==> src/rtl/instr_encoder_pkg.sv <==
// Shared encoding constants for the instruction encoder and the core's control decode.
// Class/ALU-op codes, RV32I opcodes, funct fields and the word assembly helper.
package instr_encoder_pkg;

  typedef enum logic [1:0] {
    ClsLoad  = 2'b00,
    ClsImm   = 2'b01,
    ClsStore = 2'b10,
    ClsReg   = 2'b11
  } instr_class_e;

  typedef enum logic [1:0] {
    FmtI,
    FmtIShift,
    FmtS,
    FmtR
  } instr_fmt_e;

  localparam logic [3:0] AluNone = 4'b0000;
  localparam logic [3:0] AluAdd  = 4'b0001;
  localparam logic [3:0] AluSub  = 4'b0010;
  localparam logic [3:0] AluXor  = 4'b0011;
  localparam logic [3:0] AluOr   = 4'b0100;
  localparam logic [3:0] AluAnd  = 4'b0101;
  localparam logic [3:0] AluSll  = 4'b0110;
  localparam logic [3:0] AluSrl  = 4'b0111;
  localparam logic [3:0] AluSra  = 4'b1001;
  localparam logic [3:0] AluSlt  = 4'b1010;
  localparam logic [3:0] AluSltu = 4'b1011;

  localparam logic [6:0] OpcLoad  = 7'b0000011;
  localparam logic [6:0] OpcImm   = 7'b0010011;
  localparam logic [6:0] OpcStore = 7'b0100011;
  localparam logic [6:0] OpcReg   = 7'b0110011;

  localparam logic [2:0] F3AddSub = 3'b000;
  localparam logic [2:0] F3Sll    = 3'b001;
  localparam logic [2:0] F3Slt    = 3'b010;
  localparam logic [2:0] F3Sltu   = 3'b011;
  localparam logic [2:0] F3Xor    = 3'b100;
  localparam logic [2:0] F3Sr     = 3'b101;
  localparam logic [2:0] F3Or     = 3'b110;
  localparam logic [2:0] F3And    = 3'b111;
  localparam logic [2:0] F3Word   = 3'b010;

  localparam logic [6:0] F7Base = 7'b0000000;
  localparam logic [6:0] F7Alt  = 7'b0100000;

  function automatic logic [31:0] assemble(input instr_fmt_e fmt, input logic [6:0] opcode,
                                           input logic [2:0] f3, input logic [6:0] f7,
                                           input logic [4:0] rd, input logic [4:0] rs1,
                                           input logic [4:0] rs2, input logic [11:0] imm);
    logic [31:0] word;
    case (fmt)
      FmtIShift: word = {f7, imm[4:0], rs1, f3, rd, opcode};
      FmtS:      word = {imm[11:5], rs2, rs1, f3, imm[4:0], opcode};
      FmtR:      word = {f7, rs2, rs1, f3, rd, opcode};
      default:   word = {imm, rs1, f3, rd, opcode};
    endcase
    return word;
  endfunction

endpackage

==> src/rtl/instr_encoder_if.sv <==
// Tuple-in / word-out handshake bundle of the instruction encoder.
interface instr_encoder_if #(
  parameter int unsigned ADDR_W = 8
) ();

  logic              in_valid;
  logic              in_ready;
  logic [1:0]        in_class;
  logic [3:0]        in_alu_op;
  logic [4:0]        in_rd;
  logic [4:0]        in_rs1;
  logic [4:0]        in_rs2;
  logic [11:0]       in_imm;
  logic              out_valid;
  logic              out_ready;
  logic [31:0]       out_word;
  logic [ADDR_W-1:0] out_addr;

  modport master (
    output in_valid, in_class, in_alu_op, in_rd, in_rs1, in_rs2, in_imm, out_ready,
    input  in_ready, out_valid, out_word, out_addr
  );

  modport slave (
    input  in_valid, in_class, in_alu_op, in_rd, in_rs1, in_rs2, in_imm, out_ready,
    output in_ready, out_valid, out_word, out_addr
  );

endinterface

==> src/rtl/instr_field_enc.sv <==
// Combinational class/ALU-op to opcode, funct fields, format and legality.
module instr_field_enc
  import instr_encoder_pkg::*;
(
  input  instr_class_e i_class,
  input  logic [3:0]   i_alu_op,
  output logic [6:0]   o_opcode,
  output logic [2:0]   o_funct3,
  output logic [6:0]   o_funct7,
  output instr_fmt_e   o_fmt,
  output logic         o_legal
);

  logic [2:0] w_f3;
  logic       w_alt;
  logic       w_shift;
  logic       w_arith_ok;

  always_comb begin
    w_f3       = F3AddSub;
    w_alt      = 1'b0;
    w_shift    = 1'b0;
    w_arith_ok = 1'b1;
    case (i_alu_op)
      AluAdd:  w_f3 = F3AddSub;
      AluSub:  w_alt = 1'b1;
      AluXor:  w_f3 = F3Xor;
      AluOr:   w_f3 = F3Or;
      AluAnd:  w_f3 = F3And;
      AluSll:  begin w_f3 = F3Sll; w_shift = 1'b1; end
      AluSrl:  begin w_f3 = F3Sr;  w_shift = 1'b1; end
      AluSra:  begin w_f3 = F3Sr;  w_shift = 1'b1; w_alt = 1'b1; end
      AluSlt:  w_f3 = F3Slt;
      AluSltu: w_f3 = F3Sltu;
      default: w_arith_ok = 1'b0;
    endcase
  end

  always_comb begin
    o_opcode = OpcImm;
    o_funct3 = w_f3;
    o_funct7 = w_alt ? F7Alt : F7Base;
    o_fmt    = FmtI;
    o_legal  = 1'b0;
    unique case (i_class)
      ClsLoad: begin
        o_opcode = OpcLoad;
        o_funct3 = F3Word;
        o_funct7 = F7Base;
        o_legal  = (i_alu_op == AluAdd);
      end
      ClsImm: begin
        // SUB has no immediate form; shift-amount range is checked by the parent
        o_fmt   = w_shift ? FmtIShift : FmtI;
        o_legal = w_arith_ok && (i_alu_op != AluSub);
      end
      ClsStore: begin
        o_opcode = OpcStore;
        o_funct3 = F3Word;
        o_funct7 = F7Base;
        o_fmt    = FmtS;
        o_legal  = (i_alu_op == AluNone);
      end
      ClsReg: begin
        o_opcode = OpcReg;
        o_fmt    = FmtR;
        o_legal  = w_arith_ok;
      end
    endcase
  end

endmodule

==> src/rtl/instr_encoder.sv <==
// Two-stage RV32I instruction encoder with sequential word addressing and error counting.
module instr_encoder
  import instr_encoder_pkg::*;
#(
  parameter int unsigned ADDR_W = 8,
  parameter int unsigned ERR_W  = 8
) (
  input  logic              clk,
  input  logic              reset,
  input  logic              start,
  input  logic [ADDR_W-1:0] base_addr,
  instr_encoder_if.slave    bus,
  output logic              err_pulse,
  output logic [ERR_W-1:0]  err_count
);

  logic [6:0]  w_opcode;
  logic [2:0]  w_f3;
  logic [6:0]  w_f7;
  instr_fmt_e  w_fmt;
  logic        w_field_legal;
  logic        w_legal;
  logic [31:0] w_word;

  instr_field_enc u_field_enc (
    .i_class  (instr_class_e'(bus.in_class)),
    .i_alu_op (bus.in_alu_op),
    .o_opcode (w_opcode),
    .o_funct3 (w_f3),
    .o_funct7 (w_f7),
    .o_fmt    (w_fmt),
    .o_legal  (w_field_legal)
  );

  assign w_legal = w_field_legal && !((w_fmt == FmtIShift) && (bus.in_imm[11:5] != 7'd0));
  assign w_word  = assemble(w_fmt, w_opcode, w_f3, w_f7, bus.in_rd, bus.in_rs1, bus.in_rs2,
                            bus.in_imm);

  logic              r_alive;
  logic              r_s1_valid;
  logic              r_s1_legal;
  logic [31:0]       r_s1_word;
  logic              r_s2_valid;
  logic [31:0]       r_s2_word;
  logic [ADDR_W-1:0] r_addr;
  logic              r_err_pulse;
  logic [ERR_W-1:0]  r_err_count;

  logic w_s2_free;
  logic w_s1_adv;
  logic w_in_fire;
  logic w_s1_move;
  logic w_s1_drop;

  assign w_s2_free = !r_s2_valid || bus.out_ready;
  // Illegal entries leave S1 unconditionally; legal ones need room in S2
  assign w_s1_adv  = !r_s1_legal || w_s2_free;
  assign w_in_fire = bus.in_valid && bus.in_ready;
  assign w_s1_move = r_s1_valid && r_s1_legal && w_s2_free;
  assign w_s1_drop = r_s1_valid && !r_s1_legal;

  assign bus.in_ready  = r_alive && !start && (!r_s1_valid || w_s1_adv);
  assign bus.out_valid = r_s2_valid;
  assign bus.out_word  = r_s2_word;
  assign bus.out_addr  = r_addr;
  assign err_pulse     = r_err_pulse;
  assign err_count     = r_err_count;

  always_ff @(posedge clk or negedge reset) begin
    if (!reset) begin
      r_alive     <= 1'b0;
      r_s1_valid  <= 1'b0;
      r_s1_legal  <= 1'b0;
      r_s1_word   <= '0;
      r_s2_valid  <= 1'b0;
      r_s2_word   <= '0;
      r_addr      <= '0;
      r_err_pulse <= 1'b0;
      r_err_count <= '0;
    end else begin
      r_alive     <= 1'b1;
      r_err_pulse <= 1'b0;
      if (start) begin
        r_s1_valid  <= 1'b0;
        r_s2_valid  <= 1'b0;
        r_addr      <= base_addr;
        r_err_count <= '0;
      end else begin
        if (w_in_fire) begin
          r_s1_valid <= 1'b1;
          r_s1_legal <= w_legal;
          r_s1_word  <= w_word;
        end else if (r_s1_valid && w_s1_adv) begin
          r_s1_valid <= 1'b0;
        end
        if (w_s1_move) begin
          r_s2_valid <= 1'b1;
          r_s2_word  <= r_s1_word;
        end else if (bus.out_ready) begin
          r_s2_valid <= 1'b0;
        end
        if (r_s2_valid && bus.out_ready) begin
          r_addr <= r_addr + ADDR_W'(1);
        end
        if (w_s1_drop) begin
          r_err_pulse <= 1'b1;
          if (!(&r_err_count)) begin
            r_err_count <= r_err_count + ERR_W'(1);
          end
        end
      end
    end
  end

endmodule

==> src/flat_wrapper.sv <==
// flat-port wrapper written by rule: the top's interface ports become plain ports
module instr_encoder_flat import instr_encoder_pkg::*;
#(
  parameter int unsigned ADDR_W = 8,
  parameter int unsigned ERR_W  = 8
)
  (clk, reset, start, base_addr, err_pulse, err_count, bus_in_valid, bus_in_class, bus_in_alu_op, bus_in_rd, bus_in_rs1, bus_in_rs2, bus_in_imm, bus_out_ready, bus_in_ready, bus_out_valid, bus_out_word, bus_out_addr);
  instr_encoder_if #(.ADDR_W(ADDR_W)) bus_i ();
  input  logic clk;
  input  logic reset;
  input  logic start;
  input  logic [ADDR_W-1:0] base_addr;
  output logic err_pulse;
  output logic [ERR_W-1:0] err_count;
  input wire logic [$bits(bus_i.in_valid)-1:0] bus_in_valid;
  input wire logic [$bits(bus_i.in_class)-1:0] bus_in_class;
  input wire logic [$bits(bus_i.in_alu_op)-1:0] bus_in_alu_op;
  input wire logic [$bits(bus_i.in_rd)-1:0] bus_in_rd;
  input wire logic [$bits(bus_i.in_rs1)-1:0] bus_in_rs1;
  input wire logic [$bits(bus_i.in_rs2)-1:0] bus_in_rs2;
  input wire logic [$bits(bus_i.in_imm)-1:0] bus_in_imm;
  input wire logic [$bits(bus_i.out_ready)-1:0] bus_out_ready;
  output wire logic [$bits(bus_i.in_ready)-1:0] bus_in_ready;
  output wire logic [$bits(bus_i.out_valid)-1:0] bus_out_valid;
  output wire logic [$bits(bus_i.out_word)-1:0] bus_out_word;
  output wire logic [$bits(bus_i.out_addr)-1:0] bus_out_addr;
  assign bus_i.in_valid = bus_in_valid;
  assign bus_i.in_class = bus_in_class;
  assign bus_i.in_alu_op = bus_in_alu_op;
  assign bus_i.in_rd = bus_in_rd;
  assign bus_i.in_rs1 = bus_in_rs1;
  assign bus_i.in_rs2 = bus_in_rs2;
  assign bus_i.in_imm = bus_in_imm;
  assign bus_i.out_ready = bus_out_ready;
  assign bus_in_ready = bus_i.in_ready;
  assign bus_out_valid = bus_i.out_valid;
  assign bus_out_word = bus_i.out_word;
  assign bus_out_addr = bus_i.out_addr;
  instr_encoder #(.ADDR_W(ADDR_W), .ERR_W(ERR_W)) u_core (.clk(clk), .reset(reset), .start(start), .base_addr(base_addr), .bus(bus_i), .err_pulse(err_pulse), .err_count(err_count));
endmodule
==> config.mk <==
export PLATFORM = asap7
export DESIGN_NAME = instr_encoder_flat
export DESIGN_NICKNAME = d
export VERILOG_FILES = /design/src/rtl/instr_encoder_pkg.sv /design/src/rtl/instr_encoder_if.sv /design/src/rtl/instr_field_enc.sv /design/src/rtl/instr_encoder.sv /design/src/flat_wrapper.sv
export SDC_FILE = /design/constraint.sdc
export NUM_CORES = 1
export LEC_CHECK = 0
export BUFFER_PORTS_ARGS = -buffer_cell BUFx3_ASAP7_75t_R
export CORE_MARGIN = 1
export CORE_UTILIZATION = 35
export CORNER = TC
export CTS_BUF_LIST = BUFx8_ASAP7_75t_R BUFx16f_ASAP7_75t_R
export DETAILED_ROUTE_END_ITERATION = 6
export SLEW_MARGIN = 20
export SYNTH_ARGS = -nofsm -noshare
export SYNTH_HDL_FRONTEND = slang
export SYNTH_SLANG_ARGS = --single-unit
==> constraint.sdc <==
# times in ps, capacitances in fF
create_clock -name clk -period 550 [get_ports clk]
set_input_delay 55 -clock clk [delete_from_list [all_inputs] [get_ports clk]]
set_output_delay 55 -clock clk [all_outputs]
set_load 5 [all_outputs]
==> flow_metrics.py, run 1 <==
metrics = {
    "floorplanning": {
        "ios": 97,
        "start_util_pct": 35.7,
        "dieHeight_um": 14.6,
        "die_area_sq_um": 213,
        "core_sq_um": 156,
        "core.rowCount": 46,
        "die_x_um": 14.6,
    },
    "clock_network": {
        "cts.path.max_buffers": 2,
        "postCtsResizedCells": 0,
        "postCtsSetupRepairBufs": 0,
        "clk_pin_slew_ps": 15,
        "cts_root_buf": "BUFx8",
        "cts_made_buffers": 9,
        "clk_latency_ps": 53,
        "holdBufCountCts": 0,
        "cts_tree": "done",
        "htreeDepth": 3,
        "clkSinkCount": 77,
    },
    "sta": {
        "period_share_pct": 61.9,
        "slew_headroom_pct": 36.6,
        "finalHoldViolations": 0,
        "min_period_ps": 341,
        "setup_viol": 0,
        "setup_tns_ps": 0,
        "rsz0062_at_grt": "no",
        "tightest_slew_ps": 203,
        "slew_viol_final": 0,
        "max_freq_mhz": 2940,
        "finClkSkew_ps": 2.75,
    },
    "cells_and_area": {
        "nNetsFinal": 594,
        "post-route-util_pct": 45.5,
        "nFillCells": 845,
        "areaGrowthSynthToFinish_pct": 27.5,
        "drive_above_1_share_pct": 32.6,
        "n_antenna_cell": 0,
    },
    "critical_path": {
        "critPathCaptureType": "flop",
        "critPathArrivalTime_ps": 375,
        "start_kind": "flop",
        "crit_type": "reg -> reg",
        "slowest_stage": "NAND2x1",
        "crit_chain": "NOR2x2 > AOI211x1 > NAND2x1 > AO22x1",
        "cp_max_fo": 22,
        "slowest_delay_ps": 105,
        "crit_required_ps": 584,
    },
    "yosys": {
        "synth_area_sq_um": 55.5,
        "synthArstFlopShare_pct": 100,
        "yosysWarnings": 1,
        "synth.avg_cell_area_sq_um": 0.145,
        "ys_seq_elements": 77,
        "synthFlopType": "DFFASRHQNx1",
        "ys_types": 28,
        "synth.most_common_cell": "DFFASRHQNx1",
        "synth_area_leader_cell": "DFFASRHQNx1",
        "synth-seq-area-share_pct": 52.6,
        "syn_inst": 384,
        "synth_top_area_share_pct": 52.6,
        "synth_common_cells": "DFFASRHQNx1, INVx1, NAND2x1",
        "synthTopCellsByArea": "DFFASRHQNx1, NAND2x1, OA21x2, INVx1, AO21x1",
    },
    "pwr": {
        "power.density_nw_per_um2": 7360,
        "leakage_nw": 49.0,
        "p_int_w": 0.000340,
        "switching_share_pct": 34.7,
        "ir_worst_vdd_mv": 1.80,
        "pwr-share-comb_pct": 36.7,
        "p_seq_share_pct": 40.3,
        "switchingPower_w": 0.000180,
        "p_clk_share_pct": 23.0,
    },
    "drt": {
        "num_vias": 3898,
        "drc": 0,
        "via_per_inst": 6.05,
        "drtIter0Drc": 108,
        "drt-pass1-iter-count": 3,
        "drt-total-wl_um": 1100,
        "ant_nets": 0,
        "wl_per_cell_um": 1.71,
    },
    "global_route": {
        "grt_overflow": 0,
        "grt_pass1_wl_um": 1800,
        "grt_usage_pct": 6.59,
        "grt_pass1_vias": 3839,
        "grt_max_degree": 78,
    },
    "flow_run": {
        "maxCapViolCount": 0,
    },
    "place": {
        "port_buffers": 93,
        "place.gp.congestion": 0.495,
        "hpwl_um": 808,
    },
    "status": {
        "status": "finished, final reports clean",
    },
    "min_path": {
        "hp-class": "in -> async",
    },
}
## kinds of logic after synthesis
group	Yosys count	share of synthesized area, %
xor+xnor	6	1.73
flops	77	52.6
buf+inv	90	8.51
simple gates	108	17.6
other cells	2	0.158
compound gates	101	19.4
## sequential cells by signal, summed over array words and instances (netlist names)
name / count
u_core.r_s1_valid: 1
u_core.err_count: 8
u_core.err_pulse: 1
u_core.r_s1_legal: 1
u_core.bus.out_valid: 1
u_core.bus.out_word: 28
u_core.r_s1_word: 28
u_core.r_alive: 1
u_core.bus.out_addr: 8
## metrics by stage
| step | total power [W] | instances | hold slack (ps) | instance area, sq um | setup WS [ps] |
|---|---|---|---|---|---|
| after floorplan | 0.000341 | 463 | 33.8 | 59.0 | 256 |
| after global placement | 0.000404 | 627 | 58.1 | 68.1 | 215 |
| after detailed placement | 0.000405 | 627 | 57.9 | 68.1 | 204 |
| after CTS | 0.000523 | 642 | 18.6 | 70.1 | 207 |
| after global routing | 0.000539 | 644 | 3.31 | 70.8 | 196 |
| final | 0.000520 | 644 | 4.54 | 70.8 | 209 |
## power groups by stage
stage | Clock, W | Sequential, W | Combinational, W
floorplan | 0 | 0.000212 | 0.000129
global placement | 0 | 0.000213 | 0.000190
detailed placement | 0 | 0.000214 | 0.000191
CTS | 0.000121 | 0.000210 | 0.000192
global route | 0.000127 | 0.000212 | 0.000200
finish | 0.000120 | 0.000210 | 0.000191
## worst max-delay path: cells and delay by family, from the launching register on
| kind | cells | cell delay, ps |
|---|---|---|
| flip-flops | 1 | 80 |
| AND/OR/NAND/NOR | 2 | 140 |
| AO/OA/AOI/OAI | 2 | 99 |
## layer usage
metal	wire length [um]	track usage (%)	up-vias
M1	-	-	1491
M2	424	14.4	2148
M3	524	12.8	187
M4	77	2.02	72
M5	76	3.20	0
M6	0	0	0
M7	0	0	-
## worst paths after layout
kind,endpoint,cells past startpoint,from,slack [ps]
max in group asynchronous,u_core.r_s1_valid,2,reset,473
worst min register to register,u_core.r_s1_word[1],1,u_core.r_s1_word[1],58
min in group clk,u_core.bus.out_addr[6],2,base_addr[6],20
worst max-delay path,u_core.r_s1_word[25],4,u_core.bus.out_valid,209
worst max register to register,u_core.r_s1_word[25],4,u_core.bus.out_valid,209
worst min-delay path,u_core.bus.out_word[24],1,reset,5
## layout by cell type, fill, tap and decap left out, types with 10 or more instances in the layout
cell	count
AND3x1	10
OR3x1	21
AO21x1	25
DFFASRHQNx1	77
OA21x2	33
AOI21x1	13
NOR2x1	10
BUFx3	94
BUFx8	10
AND2x2	12
INVx1	71
OA211x2	15
NAND2x1	39
TIEHIx1	78
## layout make-up
type	instances	area, sq um	share of cell area (%)
multi-input combinational	215	21.5	30.4
inverter	68	2.97	4.20
clock buffer	10	1.75	2.47
tie	81	3.54	5.01
tap	92	2.68	3.79
timing repair buffer	96	8.86	12.5
clock inverter	5	0.248	0.350
sequential	77	29.2	41.3
Power figures use the tool's default switching activity.
==> inputs of run 2 (changes only) <==
- ABC_AREA: not set -> 1
- clock period: 550 -> 345 ps (I/O delays scaled with it)
==> run 2 against run 1 <==
Core utilization hardly changed. Clock skew fell by 0.094 ps. Clock power is 79% higher. Total power is 71% higher. Synthesized area grew 6.4%. Largest power group unchanged. Highest routed layer unchanged.
==> flow_metrics.py, run 2 <==
metrics = {
    "status": {
        "status": "finished, final reports clean",
    },
    "clock_network": {
        "clkSinkCount": 77,
        "cts_made_buffers": 9,
        "clk_pin_slew_ps": 16,
        "cts.path.max_buffers": 2,
        "cts_root_buf": "BUFx8",
        "htreeDepth": 3,
        "postCtsResizedCells": 0,
        "cts_tree": "done",
        "clk_latency_ps": 53,
    },
    "floorplanning": {
        "dieHeight_um": 15.0,
        "core.rowCount": 47,
        "start_util_pct": 35.9,
        "die_area_sq_um": 225,
        "ios": 97,
        "core_sq_um": 164,
        "die_x_um": 15.0,
    },
    "critical_path": {
        "crit_type": "reg -> reg",
        "reg2reg_from": "u_core.r_s1_legal",
        "critPathCaptureType": "flop",
        "crit_required_ps": 392,
        "cp_max_fo": 26,
        "start_kind": "flop",
        "timing.rr.end": "u_core.r_s1_word[17]",
        "reg2regPathDepth": 6,
        "r2r_setup_slack_ps": 54,
        "critPathArrivalTime_ps": 338,
    },
    "sta": {
        "rsz0062_at_grt": "no",
        "setup_viol": 0,
        "period_share_pct": 84.3,
        "setup_tns_ps": 0,
        "slew_viol_final": 0,
        "max_freq_mhz": 3440,
        "min_period_ps": 291,
        "finalHoldViolations": 0,
        "finClkSkew_ps": 2.66,
        "tightest_slew_ps": 97.1,
        "slew_headroom_pct": 69.7,
    },
    "drt": {
        "drt-pass1-iter-count": 4,
        "ant_nets": 0,
        "drt-total-wl_um": 1120,
        "num_vias": 3969,
        "drc": 0,
        "drtIter0Drc": 77,
        "wl_per_cell_um": 1.64,
        "via_per_inst": 5.85,
    },
    "cells_and_area": {
        "final_common_cell": "BUFx3",
        "final_cell_mix": "BUFx3, TIEHIx1, DFFASRHQNx1",
        "drive_above_1_share_pct": 30.1,
        "n_antenna_cell": 0,
        "areaGrowthSynthToFinish_pct": 26.5,
        "nNetsFinal": 626,
        "nFillCells": 863,
    },
    "yosys": {
        "synthFlopType": "DFFASRHQNx1",
        "yosysWarnings": 1,
        "synth_common_cells": "DFFASRHQNx1, INVx1, NOR2x1",
        "synthArstFlopShare_pct": 100,
        "ys_types": 36,
        "synthTopCellsByArea": "DFFASRHQNx1, NOR2x1, NAND2x1, AO21x1, OA21x2",
        "synth.most_common_cell": "DFFASRHQNx1",
        "synth_area_sq_um": 59.1,
        "ys_seq_elements": 77,
        "synth_area_leader_cell": "DFFASRHQNx1",
        "synth-seq-area-share_pct": 49.4,
        "synth.avg_cell_area_sq_um": 0.146,
        "syn_inst": 406,
        "synth_top_area_share_pct": 49.4,
    },
    "min_path": {
        "hp-class": "in -> async",
    },
    "place": {
        "hpwl_um": 833,
        "place.gp.congestion": 0.573,
        "port_buffers": 93,
    },
    "global_route": {
        "grt_usage_pct": 6.40,
        "grt_pass1_wl_um": 1860,
        "grt_overflow": 0,
        "grt_max_degree": 78,
        "grt_pass1_vias": 3828,
    },
    "pwr": {
        "ir_worst_vdd_mv": 2.72,
        "finalPower_w": 0.000891,
        "leakage_nw": 50.2,
        "power.density_nw_per_um2": 11900,
    },
    "flow_run": {
        "maxCapViolCount": 0,
    },
}
[run 2: changes by cell type in the layout (fill, tap and decap cells not counted), moves of 6 or more]
cell / delta
NOR2x1: +40
NAND2x1: +8
AO21x1: +20
AND2x2: -6
OAI21x1: +9
AND3x1: -8
OAI22x1: +7
OR3x1: -19
OA211x2: -14
BUFx2: +8
OR4x1: -8
INVx1: -12
[run 2: layout make-up]
| cell class | count | area, sq um | share of cell area (%) |
|---|---|---|---|
| sequential | 77 | 29.2 | 39.1 |
| timing repair buffer | 107 | 9.71 | 13.0 |
| multi-input combinational | 241 | 24.3 | 32.6 |
| clock inverter | 3 | 0.233 | 0.312 |
| clock buffer | 12 | 2.10 | 2.81 |
| tap | 94 | 2.74 | 3.67 |
| tie | 81 | 3.54 | 4.74 |
| inverter | 63 | 2.84 | 3.81 |
[run 2: logic make-up (layout without fill, tap and decap cells)]
kind of cell           after synthesis  in the layout  synth area share, %
AO/OA/AOI/OAI                      119            119                 21.5
AND/OR/NAND/NOR                    116            116                 18.1
buffers and inverters               86            185                 9.23
flip-flops                          77             77                 49.4
XOR/XNOR                             6              6                 1.63
other                                2             81                0.148
[run 2: worst max path at each step]
stage          cells after the start                start  slack [ps]                    to
2_1_floorplan                      6  u_core.err_count[4]         104   u_core.err_count[0]
3_3_place_gp                       6    u_core.r_s1_legal          67  u_core.r_s1_word[17]
3_5_place_dp                       6    u_core.r_s1_legal          57   u_core.r_s1_word[9]
4_1_cts                            6    u_core.r_s1_legal          55  u_core.r_s1_word[11]
5_1_grt                            6    u_core.r_s1_legal          44  u_core.r_s1_word[16]
6_report                           6    u_core.r_s1_legal          54  u_core.r_s1_word[17]
[run 2: metrics by stage]
stage               instance area, sq um  setup slack, ps  util (%)  instances  hold WS (ps)
detailed placement                  71.2             57.0      43.3        653          57.6
global route                        74.7             43.7      45.4        678         0.236
CTS                                 74.0             55.0      45.0        675          1.15
floorplan                           62.5              104         -        485          13.3
finish                              74.7             54.1      45.4        678          2.95
global placement                    71.2             66.6      43.3        653          57.9
[run 2: critical path, cell delays in order (launching register included)]
cell and delay [ps]:
DFFASRHQNx1 70, NOR2x1 24, AND2x2 32, NOR3x2 44
BUFx3 62, NOR2x1 21, AO21x1 25
[run 2: metal layers]
metal	track usage, %	routed length [um]	vias to the layer above
M1	-	-	1547
M2	14.7	448	2167
M3	11.5	515	203
M4	2.57	102	52
M5	2.91	49	0
M6	0	0	0
M7	0	0	-
[run 2: what timing repair did]
item	CTS	global route
setup buffers	0	0
hold buffers	7	1
hold endpoints to repair	7	27
[run 2: power by group]
part,internal [W],switching [W]
combinational,0.000148,0.000189
sequential,0.000308,0.0000305
clock,0.000121,0.0000940
==> inputs of run 3 (changes only) <==
- ABC_AREA: 1 -> 0
- clock period: 345 -> 287 ps (I/O delays scaled with it)
==> run 3 against run 2 <==
Clock power increased by 7%. Combinational power increased by 11%. Sequential power increased by 19%. Design area decreased by 3.0%. Die area decreased by 5.3%. Cell count decreased by 1.2%. Core utilization increased by 1.1 points. Hold slack improved by 0.80 ps. First-iteration DRC count decreased by 16%. Largest power group unchanged.
==> flow_metrics.py, run 3 (synthesis gave the netlist of run 1 again) <==
metrics = {
    "floorplanning": {
        "core_sq_um": 156,
        "ios": 97,
        "core.rowCount": 46,
        "start_util_pct": 35.7,
        "die_x_um": 14.6,
        "die_area_sq_um": 213,
        "dieHeight_um": 14.6,
    },
    "place": {
        "port_buffers": 93,
        "hpwl_um": 845,
        "place.gp.congestion": 0.535,
        "dp_slack_ps": 23.3,
        "placed_area_sq_um": 69.2,
    },
    "clock_network": {
        "cts_tree": "done",
        "cts.path.max_buffers": 2,
        "postCtsSetupRepairBufs": 0,
        "htreeDepth": 3,
        "clk_latency_ps": 54,
        "cts_made_buffers": 9,
        "clk_pin_slew_ps": 15,
        "clkSinkCount": 77,
        "cts_root_buf": "BUFx8",
        "holdBufCountCts": 17,
        "postCtsResizedCells": 0,
    },
    "sta": {
        "setup_tns_ps": 0,
        "setup_viol": 0,
        "finalHoldViolations": 0,
        "slew_headroom_pct": 62.6,
        "tightest_slew_ps": 120,
        "slew_viol_final": 0,
        "max_freq_mhz": 3750,
        "rsz0062_at_grt": "no",
        "setup_slack_ps": 20.0,
        "min_period_ps": 267,
        "period_share_pct": 93.0,
        "finClkSkew_ps": 3.02,
    },
    "drt": {
        "wl_per_cell_um": 1.73,
        "drt-pass1-iter-count": 2,
        "drtIter0Drc": 65,
        "wl_m2_um": 440,
        "wl_m3_um": 553,
        "num_vias": 4038,
        "dr_wl_m4_um": 107,
        "via_per_inst": 6.03,
        "drc": 0,
        "drt-total-wl_um": 1160,
        "ant_nets": 0,
    },
    "global_route": {
        "grt_usage_pct": 6.85,
        "grt_use_m4_pct": 3.07,
        "use_m3_pct": 13.1,
        "use_m2_pct": 14.8,
        "grt_pass1_wl_um": 1860,
        "grt_max_degree": 37,
        "grt_pass1_vias": 3912,
        "busiest_layer": "M2",
        "grt_overflow": 0,
    },
    "cells_and_area": {
        "n_antenna_cell": 0,
        "final_cell_mix": "BUFx3, TIEHIx1, DFFASRHQNx1",
        "drive_above_1_share_pct": 35.6,
        "final_common_cell": "BUFx3",
        "post-route-util_pct": 46.6,
        "areaGrowthSynthToFinish_pct": 30.5,
        "fin_area_sq_um": 72.4,
        "nNetsFinal": 620,
    },
    "status": {
        "status": "finished, final reports clean",
    },
    "critical_path": {
        "critPathArrivalTime_ps": 303,
        "slowest_stage": "DFFASRHQNx1",
        "start_kind": "flop",
        "crit_family": "flip-flops",
        "cp_max_fo": 21,
        "crit_buf_inv": 1,
        "crit_type": "reg -> reg",
        "crit_chain": "NOR2x2 > AOI211x1 > AND2x4 > BUFx3 > NOR2x1 > AO21x1",
        "slowest_delay_ps": 79,
        "crit_required_ps": 323,
        "critPathCaptureType": "flop",
    },
    "min_path": {
        "hp-class": "in -> async",
    },
    "pwr": {
        "leakage_nw": 51.1,
        "power.density_nw_per_um2": 13900,
        "finalPower_w": 0.00100,
        "ir_worst_vdd_mv": 3.15,
    },
    "flow_run": {
        "maxCapViolCount": 0,
    },
}
==> run 3: final cells by class <==
| cell class | instances | area (sq um) |
|---|---|---|
| Clock buffer | 10 | 1.75 |
| Clock inverter | 5 | 0.248 |
| Fill cell | 822 | 83.2 |
| Inverter | 68 | 2.97 |
| Multi-Input combinational cell | 215 | 21.5 |
| Sequential cell | 77 | 29.2 |
| Tap cell | 92 | 2.68 |
| Tie cell | 81 | 3.54 |
| Timing Repair Buffer | 122 | 10.5 |
==> run 3: report_power, final <==
part	switching, W	leakage (nW)	internal [W]	total (W)
Sequential	0.0000322	13.4	0.000369	0.000402
Combinational	0.000208	35.1	0.000165	0.000373
Clock	0.000108	2.57	0.000122	0.000229
Total	0.000349	51.1	0.000656	0.00100
==> run 3: stage by stage <==
step / hold slack [ps] / instances
6_report: 3.75 / 670
5_1_grt: 2.82 / 670
4_1_cts: 5.65 / 670
3_5_place_dp: 48.2 / 638
3_3_place_gp: 49.1 / 638
2_1_floorplan: 7.54 / 463
==> run 3: path summary, 6_finish.rpt <==
check | from | depth (start not counted) | to | slack, ps
max | u_core.bus.out_valid | 6 | u_core.r_s1_word[15] | 20
min | reset | 2 | u_core.err_count[1] | 4
min reg2reg | u_core.r_s1_word[1] | 1 | u_core.r_s1_word[1] | 58
max reg2reg | u_core.bus.out_valid | 6 | u_core.r_s1_word[15] | 20
min in group clk | bus_in_class[0] | 2 | u_core.r_s1_word[4] | 8
max in group asynchronous | reset | 3 | u_core.bus.out_word[22] | 189
==> run 3: layer usage <==
metal  part of all wire [%]  up-vias
M3                       48      216
M7                        0        -
M4                      9.3       71
M1                        -     1543
M6                        0        0
M2                       38     2208
M5                      4.7        0
